<file path="config.mk">
export PLATFORM = ihp-sg13g2
export DESIGN_NAME = imem_boot_loader_flat
export DESIGN_NICKNAME = d
export VERILOG_FILES = /design/src/rtl/imem_boot_loader_if.sv /design/src/rtl/imem_boot_loader.sv /design/src/flat_wrapper.sv
export SDC_FILE = /design/constraint.sdc
export NUM_CORES = 1
export LEC_CHECK = 0
export BUFFER_PORTS_ARGS = -buffer_cell sg13g2_buf_2
export CORE_MARGIN = 22
export CORE_UTILIZATION = 56
export DETAILED_ROUTE_END_ITERATION = 16
export PLACE_DENSITY_LB_ADDON = 0.25
export SETUP_SLACK_MARGIN = 0.02
export SYNTH_ARGS = -nofsm -noshare
export SYNTH_HDL_FRONTEND = slang
export SYNTH_SLANG_ARGS = --single-unit
export TNS_END_PERCENT = 10
</file>
<file path="constraint.sdc">
create_clock -name clk -period 2.3 [get_ports clk]
set_input_delay 0 -clock clk [delete_from_list [all_inputs] [get_ports clk]]
set_output_delay 0 -clock clk [all_outputs]
set_load 0.005 [all_outputs]
</file>
<file path="src/rtl/imem_boot_loader_if.sv">
// Host byte link, instruction RAM write port and core status of the boot loader.
// The master side is the host/core; the slave side is the loader.
interface imem_boot_loader_if #(
    parameter int ADDR_W = 8
);
    logic              start;
    logic [7:0]        rx_data;
    logic              rx_valid;
    logic              rx_ready;
    logic              mem_we;
    logic [ADDR_W-1:0] mem_waddr;
    logic [31:0]       mem_wdata;
    logic              cpu_hold;
    logic              busy;
    logic              done;
    logic              error;
    logic [ADDR_W:0]   words_loaded;

    modport master (
        output start, rx_data, rx_valid,
        input  rx_ready, mem_we, mem_waddr, mem_wdata, cpu_hold, busy, done, error, words_loaded
    );

    modport slave (
        input  start, rx_data, rx_valid,
        output rx_ready, mem_we, mem_waddr, mem_wdata, cpu_hold, busy, done, error, words_loaded
    );
endinterface

</file>
<file path="src/rtl/imem_boot_loader.sv">
// Serial boot loader: parses a 16-bit word-count header followed by little-endian
// words and writes them into instruction RAM, holding the core until the image is complete.
module imem_boot_loader #(
    parameter int DEPTH  = 256,
    parameter int ADDR_W = 8
) (
    input  logic              clk,
    input  logic              rst,
    imem_boot_loader_if.slave bus
);
    typedef enum logic [2:0] {IDLE, HDR0, HDR1, DATA, WRITE, DONE, ERR} state_t;

    state_t            state_q, state_d;
    logic [15:0]       n_q;
    logic [1:0]        idx_q;
    logic [31:0]       word_q;
    logic [ADDR_W:0]   words_q;
    logic              mem_we_q;
    logic [ADDR_W-1:0] waddr_q;
    logic [31:0]       wdata_q;
    logic              busy_q, done_q, error_q, hold_q;

    logic              rx_ready;
    logic              accept;
    logic              restart;
    logic [15:0]       n_full;
    logic [31:0]       word_nxt;
    logic              last_word;

    assign rx_ready  = (state_q == HDR0) || (state_q == HDR1) || (state_q == DATA);
    assign accept    = rx_ready & bus.rx_valid;
    assign restart   = bus.start && ((state_q == IDLE) || (state_q == DONE) || (state_q == ERR));
    assign n_full    = {bus.rx_data, n_q[7:0]};
    // Bytes enter at the top and shift down, so the first byte ends in [7:0].
    assign word_nxt  = {bus.rx_data, word_q[31:8]};
    assign last_word = (16'(words_q) + 16'd1) == n_q;

    always_comb begin
        state_d = state_q;
        case (state_q)
            IDLE:  if (bus.start) state_d = HDR0;
            HDR0:  if (accept) state_d = HDR1;
            HDR1: begin
                if (accept) begin
                    if (n_full == 16'd0)                    state_d = DONE;
                    else if ({1'b0, n_full} > 17'(DEPTH))   state_d = ERR;
                    else                                    state_d = DATA;
                end
            end
            DATA:  if (accept && idx_q == 2'd3) state_d = WRITE;
            WRITE: state_d = last_word ? DONE : DATA;
            DONE:  if (bus.start) state_d = HDR0;
            ERR:   if (bus.start) state_d = HDR0;
            default: state_d = IDLE;
        endcase
    end

    // Status outputs are registered from the next state so they line up with state_q.
    always_ff @(posedge clk or posedge rst) begin
        if (rst) begin
            state_q  <= IDLE;
            n_q      <= '0;
            idx_q    <= '0;
            word_q   <= '0;
            words_q  <= '0;
            mem_we_q <= 1'b0;
            waddr_q  <= '0;
            wdata_q  <= '0;
            busy_q   <= 1'b0;
            done_q   <= 1'b0;
            error_q  <= 1'b0;
            hold_q   <= 1'b1;
        end else begin
            state_q  <= state_d;
            busy_q   <= (state_d == HDR0) || (state_d == HDR1) || (state_d == DATA) || (state_d == WRITE);
            done_q   <= (state_d == DONE);
            error_q  <= (state_d == ERR);
            hold_q   <= (state_d != DONE);
            mem_we_q <= (state_d == WRITE);

            if (restart) begin
                words_q <= '0;
                idx_q   <= '0;
            end
            if (accept && state_q == HDR0) n_q[7:0]  <= bus.rx_data;
            if (accept && state_q == HDR1) n_q[15:8] <= bus.rx_data;
            if (accept && state_q == DATA) begin
                word_q <= word_nxt;
                idx_q  <= idx_q + 2'd1;
                if (idx_q == 2'd3) begin
                    waddr_q <= words_q[ADDR_W-1:0];
                    wdata_q <= word_nxt;
                end
            end
            if (state_q == WRITE) words_q <= words_q + 1'b1;
        end
    end

    assign bus.rx_ready     = rx_ready;
    assign bus.mem_we       = mem_we_q;
    assign bus.mem_waddr    = waddr_q;
    assign bus.mem_wdata    = wdata_q;
    assign bus.cpu_hold     = hold_q;
    assign bus.busy         = busy_q;
    assign bus.done         = done_q;
    assign bus.error        = error_q;
    assign bus.words_loaded = words_q;
endmodule

</file>
<file path="src/flat_wrapper.sv">
// flat-port wrapper written by rule: the top's interface ports become plain ports
module imem_boot_loader_flat 
#(
    parameter int DEPTH  = 256,
    parameter int ADDR_W = 8
)
  (clk, rst, bus_start, bus_rx_data, bus_rx_valid, bus_rx_ready, bus_mem_we, bus_mem_waddr, bus_mem_wdata, bus_cpu_hold, bus_busy, bus_done, bus_error, bus_words_loaded);
  imem_boot_loader_if #(.ADDR_W(ADDR_W)) bus_i ();
  input  logic clk;
  input  logic rst;
  input wire logic [$bits(bus_i.start)-1:0] bus_start;
  input wire logic [$bits(bus_i.rx_data)-1:0] bus_rx_data;
  input wire logic [$bits(bus_i.rx_valid)-1:0] bus_rx_valid;
  output wire logic [$bits(bus_i.rx_ready)-1:0] bus_rx_ready;
  output wire logic [$bits(bus_i.mem_we)-1:0] bus_mem_we;
  output wire logic [$bits(bus_i.mem_waddr)-1:0] bus_mem_waddr;
  output wire logic [$bits(bus_i.mem_wdata)-1:0] bus_mem_wdata;
  output wire logic [$bits(bus_i.cpu_hold)-1:0] bus_cpu_hold;
  output wire logic [$bits(bus_i.busy)-1:0] bus_busy;
  output wire logic [$bits(bus_i.done)-1:0] bus_done;
  output wire logic [$bits(bus_i.error)-1:0] bus_error;
  output wire logic [$bits(bus_i.words_loaded)-1:0] bus_words_loaded;
  assign bus_i.start = bus_start;
  assign bus_i.rx_data = bus_rx_data;
  assign bus_i.rx_valid = bus_rx_valid;
  assign bus_rx_ready = bus_i.rx_ready;
  assign bus_mem_we = bus_i.mem_we;
  assign bus_mem_waddr = bus_i.mem_waddr;
  assign bus_mem_wdata = bus_i.mem_wdata;
  assign bus_cpu_hold = bus_i.cpu_hold;
  assign bus_busy = bus_i.busy;
  assign bus_done = bus_i.done;
  assign bus_error = bus_i.error;
  assign bus_words_loaded = bus_i.words_loaded;
  imem_boot_loader #(.DEPTH(DEPTH), .ADDR_W(ADDR_W)) u_core (.clk(clk), .rst(rst), .bus(bus_i));
endmodule
</file>
==> results of run 1 <==
-- registers in the layout, indices dropped and copies added, names as in the netlist --
register	cells
u_core.idx_q	2
u_core.bus.words_loaded	9
u_core.bus.mem_waddr	8
u_core.bus.error	1
u_core.bus.cpu_hold	1
u_core.bus.busy	1
u_core.word_q	24
u_core.bus.mem_we	1
u_core.bus.mem_wdata	32
u_core.n_q	16
u_core.state_q	3
u_core.bus.done	1
-- report_power, final --
group	internal, mW	total, mW	switching [mW]
sequential	3.07	3.33	0.255
clock	0.541	0.958	0.416
combinational	0.549	0.947	0.398
total	4.16	5.23	1.07
-- routing by layer --
metal | up-vias | GRT usage | routed length [um]
Metal5 | - | 0 | 0
Metal4 | 0 | 0 | 162
Metal3 | 45 | 0.108 | 5870
Metal2 | 1325 | 0.177 | 7110
Metal1 | 1515 | - | -
-- worst register-to-register path: cells and delay by family, from the launching register on --
family | cells | stage delay, ns
simple gates | 4 | 0.98
flops | 1 | 0.22
buf+inv | 2 | 0.43
mux | 1 | 0.18
-- cells in the final DEF (no fill, tap or decap), drive strengths merged --
| cell | count |
|---|---|
| a21o | 5 |
| a21oi | 7 |
| a221oi | 2 |
| a22oi | 3 |
| and2 | 5 |
| and3 | 3 |
| and4 | 4 |
| buf | 117 |
| dfrbpq | 99 |
| dlygate4sd3 | 10 |
| inv | 21 |
| mux2 | 80 |
| nand2 | 14 |
| nand2b | 6 |
| nand3 | 8 |
| nand3b | 1 |
| nand4 | 4 |
| nor2 | 16 |
| nor2b | 5 |
| nor3 | 4 |
| nor4 | 5 |
| o21ai | 25 |
| or2 | 2 |
| or3 | 1 |
| or4 | 3 |
| xnor2 | 9 |
| xor2 | 2 |
-- final cells by class --
class | instances | share of cell area
repair buffers | 110 | 0.111
inverters | 8 | 0.00476
clock inverters | 13 | 0.00773
flip-flops and latches | 99 | 0.530
multi-input cells | 214 | 0.304
clock buffers | 17 | 0.0428
-- kinds of logic (layout without fill, tap and decap cells) --
group | count (synthesis) | in the layout | share of synthesized area
compound gates | 42 | 42 | 0.0533
flops | 99 | 99 | 0.614
mux | 80 | 80 | 0.184
xor+xnor | 11 | 11 | 0.0202
simple gates | 81 | 81 | 0.0953
buf+inv | 27 | 148 | 0.0335
-- metrics by stage --
stage	cell area, sq um	setup slack (ns)	total power [mW]	std cells
after floorplan	7900	0.387	3.97	340
after global placement	8530	0.572	4.26	421
after detailed placement	8530	0.413	4.29	421
after CTS	9150	0.379	5.26	461
after global routing	9150	0.220	5.45	461
final	9150	0.372	5.23	461
-- path summary, 6_finish.rpt --
path | endpoint | slack, ns | depth (start not counted) | from
worst min-delay path | u_core.bus.busy | 0.06 | 2 | rst
worst max register to register | u_core.bus.mem_wdata[7] | 0.37 | 7 | u_core.state_q[0]
min in group clk | u_core.n_q[3] | 0.25 | 4 | bus_rx_data[3]
worst max-delay path | u_core.bus.mem_wdata[7] | 0.37 | 7 | u_core.state_q[0]
max in group asynchronous | u_core.word_q[21] | 1.55 | 5 | rst
worst min register to register | u_core.word_q[14] | 0.32 | 1 | u_core.word_q[14]
-- cells in the mapped netlist (6+ instances only) --
master,instances
nand2b_1,6
nand2_1,14
nor2_1,16
buf_1,9
xnor2_1,9
mux2_1,80
o21ai_1,25
buf_2,7
dfrbpq_1,99
inv_1,8
nand3_1,8
a21oi_1,6
==> metrics.md, run 1 <==
| Metric | Value |
|---|---|
| Mapped Area | 7900 sq um |
| Crit path max fanout | 8 |
| Crit-path slowest cell | nand2_1 |
| Post-layout min period | 1.93 ns |
| Yosys cell types | 31 |
| Starting DRC count in detailed routing | 112 |
| GR Util All Layers | 0.0693 |
| Hold/Removal Path Class | input pin to asynchronous set/reset pin |
| CP arrival | 2.14 ns |
| Crit path buf inv count | 2 |
| Number of H-tree levels | 4 |
| Synth top area share | 0.614 |
| Max Clock Freq | 0.519 GHz |
| CP max stage delay | 0.39 ns |
| Largest net degree at the start of global routing | 17 |
| Remaining DRCs | 0 |
| Antenna cells | 0 |
| VDD IR max | 5.49 mV |
| Worst Tran Pin Value | 0.443 ns |
| Clk root buf | buf_4 |
| Area of the multi-input gates | 2790 sq um |
| Initial Utilization | 0.569 |
| WL/cell | 28.5 um |
| Static Leak | 360 nW |
| Top_reg_cell synth | dfrbpq_1 |
| TritonCTS buffer count | 17 |
| Post-CTS Setup Bufs | 0 |
| Worst EP required | 2.51 ns |
| DP HPWL | 9900 um |
| WL final | 13100 um |
| Max-cap violations | 0 |
| Vias in the first global route | 3073 |
| Clock slew at the register clock pins of the worst setup and hold paths | 0.04 ns |
| Worst path most repeated cell | nand2_1 |
| Tapcell Cnt | 0 |
| Register area | 4850 sq um |
| Core ar. | 13900 sq um |
| Sequential area share after synthesis | 0.614 |
| Utilization after layout | 0.659 |
| Via density | 6.26 |
| Synth area leaders | dfrbpq_1 61%, mux2_1 18%, o21ai_1 2.9% |
| Routed Antenna Nets | 0 |
| I/O pins | 67 |
| Final setup TNS | 0 ns |
| Total grt overflow | 0 |
| Nature of the critical path endpoint | flop |
| Final Wtd Congestion | 0.483 |
| Unrepaired setup endpoints after global routing | false |
| Final Skew | 0.00357 ns |
| Die area | 26500 sq um |
| Hold_ws | 0.0560 ns |
| PostCTS Resize Cnt | 0 |
| Clk sink count | 99 |
| Die extent in x | 163 um |
| Outcome | complete, but fails checks |
| Yosys top cell by area | dfrbpq_1 |
| Die H | 163 um |
| Clk buf depth | 2 |
| Hold_buf cts | 10 |
| Initial antenna violation count | 0 |
| Synth Instances | 340 |
| PD cells | 571 nW/um^2 |
| Max-fanout violation count | 1 |
| Final period util | 0.838 |
| Worst path top cell family by delay | simple AND/OR/NAND/NOR gates |
| Slew HR | 0.823 |
| Area grow syn2layout | 15.9% |
| Failing checks | fanout limit |
| Final setup viols | 0 |
| Critical path class | flop to flop |
| Startpoint types | flop |
| Via count | 2885 |
| Port Buf Inserts | 66 |
| Fillcell total | 645 |
| #FFs+latches synth | 99 |
| Layout Nets | 462 |
| Syn. warnings | 1 |
| Synth Net Count | 352 |
| CTS tree | built |
| Fraction of layout cells with a size suffix above 1 | 0.189 |
| Mean Syn Cell Area | 23.2 sq um |
| Crit path cell chain | nor2b_1 > nand2_1 > nor2_1 > nand2_1 > buf_2 > buf_1 > mux2_1 |
| Slew Limit Fails | 0 |
| Clock Latency Late Sink | 0.33 ns |
| # rows | 31 |
| Final Hold Violating Endpoints | 0 |
| DR pass1 iterations | 4 |
| First-pass GRT wire length | 20900 um |
Note: power is estimated with default switching activity, not from simulation.
==> run 2, diff against run 1 <==
--- a/config.mk
+++ b/config.mk
@@ -5,9 +5,10 @@
 export SDC_FILE = /design/constraint.sdc
 export NUM_CORES = 1
 export LEC_CHECK = 0
+export ABC_AREA = 1
 export BUFFER_PORTS_ARGS = -buffer_cell sg13g2_buf_2
 export CORE_MARGIN = 22
-export CORE_UTILIZATION = 56
+export CORE_UTILIZATION = 51
 export DETAILED_ROUTE_END_ITERATION = 16
 export PLACE_DENSITY_LB_ADDON = 0.25
 export SETUP_SLACK_MARGIN = 0.02
==> constraint.sdc (replaced) <==
create_clock -name clk -period 1.6 [get_ports clk]
set_input_delay 0 -clock clk [delete_from_list [all_inputs] [get_ports clk]]
set_output_delay 0 -clock clk [all_outputs]
set_load 0.005 [all_outputs]
==> run 2 against run 1 <==
Net effect: critical endpoint is now u_core.bus.busy; hold slack got worse by 0.020 ns; the flow still finishes with violations (fanout limit); sequential power up 41%; first-iteration DRC count rose by 33%.
==> metrics.md, run 2 <==
| Metric | Value |
|---|---|
| Hold/Removal Path Class | input pin to flop (was input pin to asynchronous set/reset pin) |
| Unrepaired setup endpoints after global routing | true (was false) |
| CP arrival | 1.75 ns (was 2.14 ns) |
| Port Buf Inserts | 66 (unchanged) |
| Static Leak | 405 nW (was 360 nW) |
| Nature of the critical path endpoint | flop (unchanged) |
| Area grow syn2layout | 18.8% (was 15.9%) |
| Clk buf depth | 2 (unchanged) |
| Die extent in x | 169 um (was 163 um) |
| Routed Antenna Nets | 0 (unchanged) |
| First-pass GRT wire length | 23400 um (was 20900 um) |
| Clock slew at the register clock pins of the worst setup and hold paths | 0.04 ns (about the same) |
| Utilization after layout | 0.628 (was 0.659) |
| Slew HR | 0.889 (was 0.823) |
| Cell area after layout | 9490 sq um (was 9150 sq um) |
| Die area | 28600 sq um (was 26500 sq um) |
| # rows | 32 (was 31) |
| Final Wtd Congestion | 0.523 (was 0.483) |
| Fraction of layout cells with a size suffix above 1 | 0.187 (was 0.189) |
| Crit path max fanout | 5 (was 8) |
| TritonCTS buffer count | 17 (unchanged) |
| Synth cell count leaders | 99 x dfrbpq_1, 78 x nand2_1, 63 x nor2_1 (was 99 x dfrbpq_1, 80 x mux2_1, 25 x o21ai_1) |
| Final setup viols | 0 (unchanged) |
| Yosys cell types | 25 (was 31) |
| Vias in the first global route | 3633 (was 3073) |
| Slew Limit Fails | 0 (unchanged) |
| Syn. warnings | 1 (unchanged) |
| Commonest non-fill, non-tap cell in the layout | dfrbpq_1 (unchanged) |
| Layout Nets | 616 (was 462) |
| Clk root buf | buf_4 (unchanged) |
| WL final | 14600 um (was 13100 um) |
| DR pass1 iterations | 4 (unchanged) |
| Placed Area | 8790 sq um (was 8530 sq um) |
| Die H | 169 um (was 163 um) |
| Remaining DRCs | 0 (unchanged) |
| Final period util | 0.958 (was 0.838) |
| Clk sink count | 99 (unchanged) |
| Initial Utilization | 0.529 (was 0.569) |
| Antenna cells | 0 (unchanged) |
| Mapped Area | 7990 sq um (was 7900 sq um) |
| GR Util All Layers | 0.0713 (was 0.0693) |
| Initial antenna violation count | 0 (unchanged) |
| Most frequent cells in the layout | 96 x dfrbpq_1, 75 x nand2_1, 73 x buf_2 (was 99 x dfrbpq_1, 80 x mux2_1, 68 x buf_2) |
| #FFs+latches synth | 99 (unchanged) |
| VDD IR max | 27.4 mV (was 5.49 mV) |
| Fillcell total | 781 (was 645) |
| Final Hold Violating Endpoints | 0 (unchanged) |
| Failing checks | fanout limit (unchanged) |
| Post-layout min period | 1.53 ns (was 1.93 ns) |
| PD cells | 803 nW/um^2 (was 571 nW/um^2) |
| Synth top area share | 0.607 (was 0.614) |
| Final Skew | 0.00663 ns (was 0.00357 ns) |
| Worst Tran Pin Value | 0.279 ns (was 0.443 ns) |
| Critical path class | flop to flop (unchanged) |
| Synth Instances | 471 (was 340) |
| WL Metal2 | 7520 um (was 7110 um) |
| WL Metal3 | 6770 um (was 5870 um) |
| WL/cell | 23.7 um (was 28.5 um) |
| I/O pins | 67 (unchanged) |
| CTS tree | built (unchanged) |
| Most frequent cell after synthesis | dfrbpq_1 (unchanged) |
| Metal4 wire length | 318 um (was 162 um) |
| Largest net degree at the start of global routing | 17 (unchanged) |
| Via density | 5.64 (was 6.26) |
| Startpoint types | flop (unchanged) |
| Max Clock Freq | 0.652 GHz (was 0.519 GHz) |
| Max-cap violations | 0 (unchanged) |
| Sequential area share after synthesis | 0.607 (was 0.614) |
| Mean Syn Cell Area | 17.0 sq um (was 23.2 sq um) |
| Synth area leaders | dfrbpq_1 61%, nand2_1 7.1%, nor2_1 5.7% (was dfrbpq_1 61%, mux2_1 18%, o21ai_1 2.9%) |
| Outcome | complete, but fails checks (unchanged) |
| Tapcell Cnt | 0 (unchanged) |
| Worst EP required | 1.82 ns (was 2.51 ns) |
| Number of H-tree levels | 4 (unchanged) |
| Starting DRC count in detailed routing | 149 (was 112) |
| Core ar. | 15100 sq um (was 13900 sq um) |
| Top_reg_cell synth | dfrbpq_1 (unchanged) |
| Number of flip-flops in the largest register | 32 (unchanged) |
| Total grt overflow | 0 (unchanged) |
| Max-fanout violation count | 1 (unchanged) |
| Via count | 3468 (was 2885) |
| DP HPWL | 11300 um (was 9900 um) |
| Clock Latency Late Sink | 0.34 ns (was 0.33 ns) |
| Synth Net Count | 483 (was 352) |
| Yosys top cell by area | dfrbpq_1 (unchanged) |
==> run 2: changes by cell type in the layout (fill, tap and decap cells not counted), sizes merged, moves of 8 or more <==
cell | before | now
inv | 21 | 71
nand3 | 8 | 16
nor2 | 16 | 66
mux2 | 80 | 10
o21ai | 25 | 42
nand2 | 14 | 85
buf | 117 | 138
a21oi | 7 | 45
==> run 2: final cells by class <==
class / instances / area [sq um] / area share
flip-flops and latches: 99 / 4860 / 0.512
multi-input cells: 298 / 2680 / 0.283
clock buffers: 17 / 392 / 0.0413
repair buffers: 130 / 1160 / 0.123
clock inverters: 13 / 70.8 / 0.00746
inverters: 58 / 319 / 0.0337
==> run 2: worst paths after layout <==
path                       cells after the start  slack, ns                       start                  endpoint
max in group asynchronous                      4       1.13                         rst  u_core.bus.mem_wdata[26]
min in group asynchronous                      3       0.06                         rst  u_core.bus.mem_wdata[21]
max                                           13       0.07  u_core.bus.words_loaded[2]           u_core.bus.busy
min reg2reg                                    2       0.29           u_core.word_q[27]         u_core.word_q[19]
min                                            4       0.04                   bus_start           u_core.idx_q[0]
max reg2reg                                   13       0.07  u_core.bus.words_loaded[2]           u_core.bus.busy
==> run 2: power by group <==
group / internal [mW] / switching (mW)
clock network: 0.779 / 0.621
registers: 4.39 / 0.287
logic: 0.635 / 0.898
==> run 2: kinds of logic (layout without fill, tap and decap cells) <==
logic type	Yosys count	in the layout	share of synthesized area
AOI/OAI and AO/OA	89	89	0.102
and+or+nand+nor	187	187	0.186
DFF	99	99	0.607
muxes	10	10	0.0229
buffers and inverters	74	218	0.0593
xor gates and xnor gates	12	12	0.0218
==> run 2: per-stage QoR <==
step	total power, mW	TNS, ns	cells	setup slack [ns]	hold slack (ns)
after floorplan	5.66	0	471	0.201	0.0994
after global placement	6.13	0	569	0.0952	0.192
after CTS	7.63	0	610	0.0331	0.0221
after detailed placement	6.20	-0.000464	569	-0.000464	0.202
final	7.61	0	615	0.0672	0.0364
after global routing	8.02	-0.108	615	-0.0508	0.0315
==> run 2: repair_timing <==
item,in CTS,in global routing
hold buffers,9,0
cloned,0,0
endpoints found under the setup margin,2,18
hold endpoints to repair,32,0
pin swaps,1,0
setup buffers,2,5
resized for setup,0,10
==> run 2: per-layer routing <==
layer	vias to the layer above	part of all wire	global-route usage
Metal5	-	0	0
Metal4	0	0.022	0.00190
Metal3	51	0.46	0.117
Metal2	1545	0.51	0.173
Metal1	1872	-	-
==> run 2: critical path: stages, from the launching register on <==
cell,delay [ns]
dfrbpq_2,0.22
inv_1,0.08
nor3_2,0.12
nand3_1,0.14
nor2_2,0.09
nand3_1,0.12
buf_1,0.11
xnor2_1,0.11
nor2_2,0.05
nand3_1,0.11
a21oi_2,0.12
nand2_2,0.08
nand2_2,0.04
nand2_1,0.05
==> run 3, diff against run 2 <==
--- a/config.mk
+++ b/config.mk
@@ -7,8 +7,10 @@
 export LEC_CHECK = 0
 export ABC_AREA = 1
 export BUFFER_PORTS_ARGS = -buffer_cell sg13g2_buf_2
+export CELL_PAD_IN_SITES_DETAIL_PLACEMENT = 0
+export CELL_PAD_IN_SITES_GLOBAL_PLACEMENT = 1
 export CORE_MARGIN = 22
-export CORE_UTILIZATION = 51
+export CORE_UTILIZATION = 41
 export DETAILED_ROUTE_END_ITERATION = 16
 export PLACE_DENSITY_LB_ADDON = 0.25
 export SETUP_SLACK_MARGIN = 0.02
==> constraint.sdc (replaced) <==
create_clock -name clk -period 1.6 [get_ports clk]
set_input_delay 0.08 -clock clk [delete_from_list [all_inputs] [get_ports clk]]
set_output_delay 0.08 -clock clk [all_outputs]
set_load 0.005 [all_outputs]
==> run 3 against run 2 <==
Net effect: the flow still finishes with violations (fanout limit); sequential share of layout area fell by 2.3 points; wire length rose by 3.6%; power rose by 12%; largest power group unchanged; cell area rose by 4.8%; die area rose by 18%; clock skew fell by 0.00067 ns; non-clock buffer count rose by 10; count of clock-buffer cells in the layout did not move; combinational power rose by 3%.
==> metrics.md, run 3 (synthesis results as in run 2) <==
| Metric | Value |
|---|---|
| Outcome | complete, but fails checks (unchanged) |
| Failing checks | fanout limit (unchanged) |
| DP HPWL | 11700 um (was 11300 um) |
| Slew HR | 0.870 (was 0.889) |
| Via count | 3561 (was 3468) |
| Die area | 33700 sq um (was 28600 sq um) |
| GR Util All Layers | 0.0625 (was 0.0713) |
| Max-cap violations | 0 (unchanged) |
| Number of flip-flops in the largest register | 32 (unchanged) |
| Via density | 5.70 (was 5.64) |
| Initial Utilization | 0.422 (was 0.529) |
| Starting DRC count in detailed routing | 90 (was 149) |
| Area of the multi-input gates | 2700 sq um (was 2680 sq um) |
| Die extent in x | 184 um (was 169 um) |
| Antenna cells | 0 (unchanged) |
| Unrepaired setup endpoints after global routing | true (unchanged) |
| Routed Antenna Nets | 0 (unchanged) |
| Die H | 184 um (was 169 um) |
| Clk sink count | 99 (unchanged) |
| TritonCTS buffer count | 17 (unchanged) |
| PD cells | 859 nW/um^2 (was 803 nW/um^2) |
| Critical R2R Launch | u_core.bus.words_loaded[1] (was u_core.bus.words_loaded[2]) |
| WL/cell | 24.2 um (was 23.7 um) |
| Area grow syn2layout | 24.5% (was 18.8%) |
| Initial antenna violation count | 0 (unchanged) |
| R2R Path End | u_core.bus.busy (unchanged) |
| Hold endpoint | u_core.n_q[8] (was u_core.idx_q[0]) |
| Core ar. | 18900 sq um (was 15100 sq um) |
| Post-layout min period | 1.51 ns (was 1.53 ns) |
| I/O pins | 67 (unchanged) |
| Layout Nets | 626 (was 616) |
| Final Wtd Congestion | 0.520 (was 0.523) |
| Most frequent cells in the layout | 95 x dfrbpq_1, 72 x nand2_1, 71 x buf_2 (was 96 x dfrbpq_1, 75 x nand2_1, 73 x buf_2) |
| R2R Setup Slk | 0.09 ns (was 0.07 ns) |
| DR pass1 iterations | 4 (unchanged) |
| Max Clock Freq | 0.664 GHz (was 0.652 GHz) |
| Hold/Removal Path Class | input pin to flop (unchanged) |
| Register area | 4860 sq um (about the same) |
| # rows | 36 (was 32) |
| Utilization after layout | 0.525 (was 0.628) |
| Largest net degree at the start of global routing | 17 (unchanged) |
| First-pass GRT wire length | 23900 um (was 23400 um) |
| VDD IR max | 8.42 mV (was 27.4 mV) |
| Remaining DRCs | 0 (unchanged) |
| Layout Cells excl Fill | 625 (was 615) |
| WL final | 15100 um (was 14600 um) |
| Clock Latency Late Sink | 0.30 ns (was 0.34 ns) |
| Worst r2r path cells | 13 (unchanged) |
| CTS tree | built (unchanged) |
| Commonest non-fill, non-tap cell in the layout | dfrbpq_1 (unchanged) |
| Total grt overflow | 0 (unchanged) |
| Startpoint types | flop (unchanged) |
| Fraction of layout cells with a size suffix above 1 | 0.192 (was 0.187) |
| Max-fanout violation count | 1 (unchanged) |
| Tapcell Cnt | 0 (unchanged) |
| Clock slew at the register clock pins of the worst setup and hold paths | 0.03 ns (was 0.04 ns) |
| Worst EP required | 1.78 ns (was 1.82 ns) |
| Hold Crit Start | bus_rx_valid (was bus_start) |
| Hold Path Depth | 3 (was 4) |
| Port Buf Inserts | 66 (unchanged) |
| Clk buf depth | 2 (unchanged) |
| Nature of the critical path endpoint | flop (unchanged) |
| Vias in the first global route | 3746 (was 3633) |
| CP arrival | 1.69 ns (was 1.75 ns) |
| Final period util | 0.942 (was 0.958) |
| Final Skew | 0.00596 ns (was 0.00663 ns) |
| Number of H-tree levels | 4 (unchanged) |
| Final Hold Violating Endpoints | 0 (unchanged) |
| Static Leak | 622 nW (was 405 nW) |
| Clk root buf | buf_8 (was buf_4) |
| Crit path max fanout | 7 (was 5) |
| Worst Tran Pin Value | 0.325 ns (was 0.279 ns) |
| Fillcell total | 1081 (was 781) |
| Slew Limit Fails | 0 (unchanged) |
| Critical path class | flop to flop (unchanged) |
| Final setup viols | 0 (unchanged) |
| Placed cell count | 570 (was 569) |
| CP startpoint | u_core.bus.words_loaded[1] (was u_core.bus.words_loaded[2]) |
==> run 3: power by group <==
part / internal, mW / total [mW] / switching, mW
Sequential: 4.40 / 4.69 / 0.287
Clock: 1.52 / 2.27 / 0.752
Combinational: 0.667 / 1.58 / 0.910
Total: 6.59 / 8.54 / 1.95
==> run 3: cell type report <==
class / instances / share of cell area
inverters: 58 / 0.0327
clock buffers: 17 / 0.0754
flip-flops and latches: 99 / 0.489
repair buffers: 140 / 0.125
clock inverters: 13 / 0.00712
multi-input cells: 298 / 0.271
==> run 3: timing repair <==
action                                 CTS  global route
resized for setup                        2            15
setup buffers                            2            14
endpoints found under the hold margin   17             0
hold buffers                             9             0
setup endpoints to repair                4             7
pin swaps                                1             3
==> run 3: through the flow <==
| stage | hold slack, ns | total power [mW] | setup TNS [ns] | cell area, sq um | setup WS, ns |
|---|---|---|---|---|---|
| 2_1_floorplan | 0.179 | 5.66 | 0 | 7990 | 0.201 |
| 3_3_place_gp | 0.275 | 6.19 | 0 | 8790 | 0.0558 |
| 3_5_place_dp | 0.275 | 6.22 | -0.00809 | 8790 | -0.00809 |
| 4_1_cts | 0.0276 | 8.52 | 0 | 9780 | 0.0340 |
| 5_1_grt | 0.0415 | 8.97 | -0.0997 | 9940 | -0.0558 |
| 6_report | 0.0423 | 8.54 | 0 | 9940 | 0.0932 |
==> run 3: worst max-delay path by stage <==
stage                        to  slack (ns)  depth (start not counted)
2_1_floorplan   u_core.bus.busy        0.20                         13
3_3_place_gp    u_core.bus.busy        0.06                         12
3_5_place_dp   u_core.bus.error      -0.008                         12
4_1_cts         u_core.bus.busy        0.03                         12
5_1_grt         u_core.bus.busy       -0.06                         13
6_report        u_core.bus.busy        0.09                         13
==> run 3: routing by layer <==
layer / vias up / global-route usage / wire length (um)
Metal1: 1903 / - / -
Metal4: 0 / 0.000535 / 204
Metal2: 1617 / 0.147 / 7740
Metal3: 41 / 0.107 / 7190
Metal5: - / 0 / 0
==> run 3: worst max-delay path, stage by stage, from the launching register on <==
cell	delay, ns
dfrbpq_2	0.22
nand3_1	0.15
nor3_2	0.12
nand3_1	0.11
nand2_1	0.11
nand2_2	0.09
nand2_1	0.05
nand2_1	0.07
nor2_2	0.08
nand3_1	0.10
a21oi_2	0.12
nand2_2	0.08
nand2_2	0.04
nand2_1	0.05
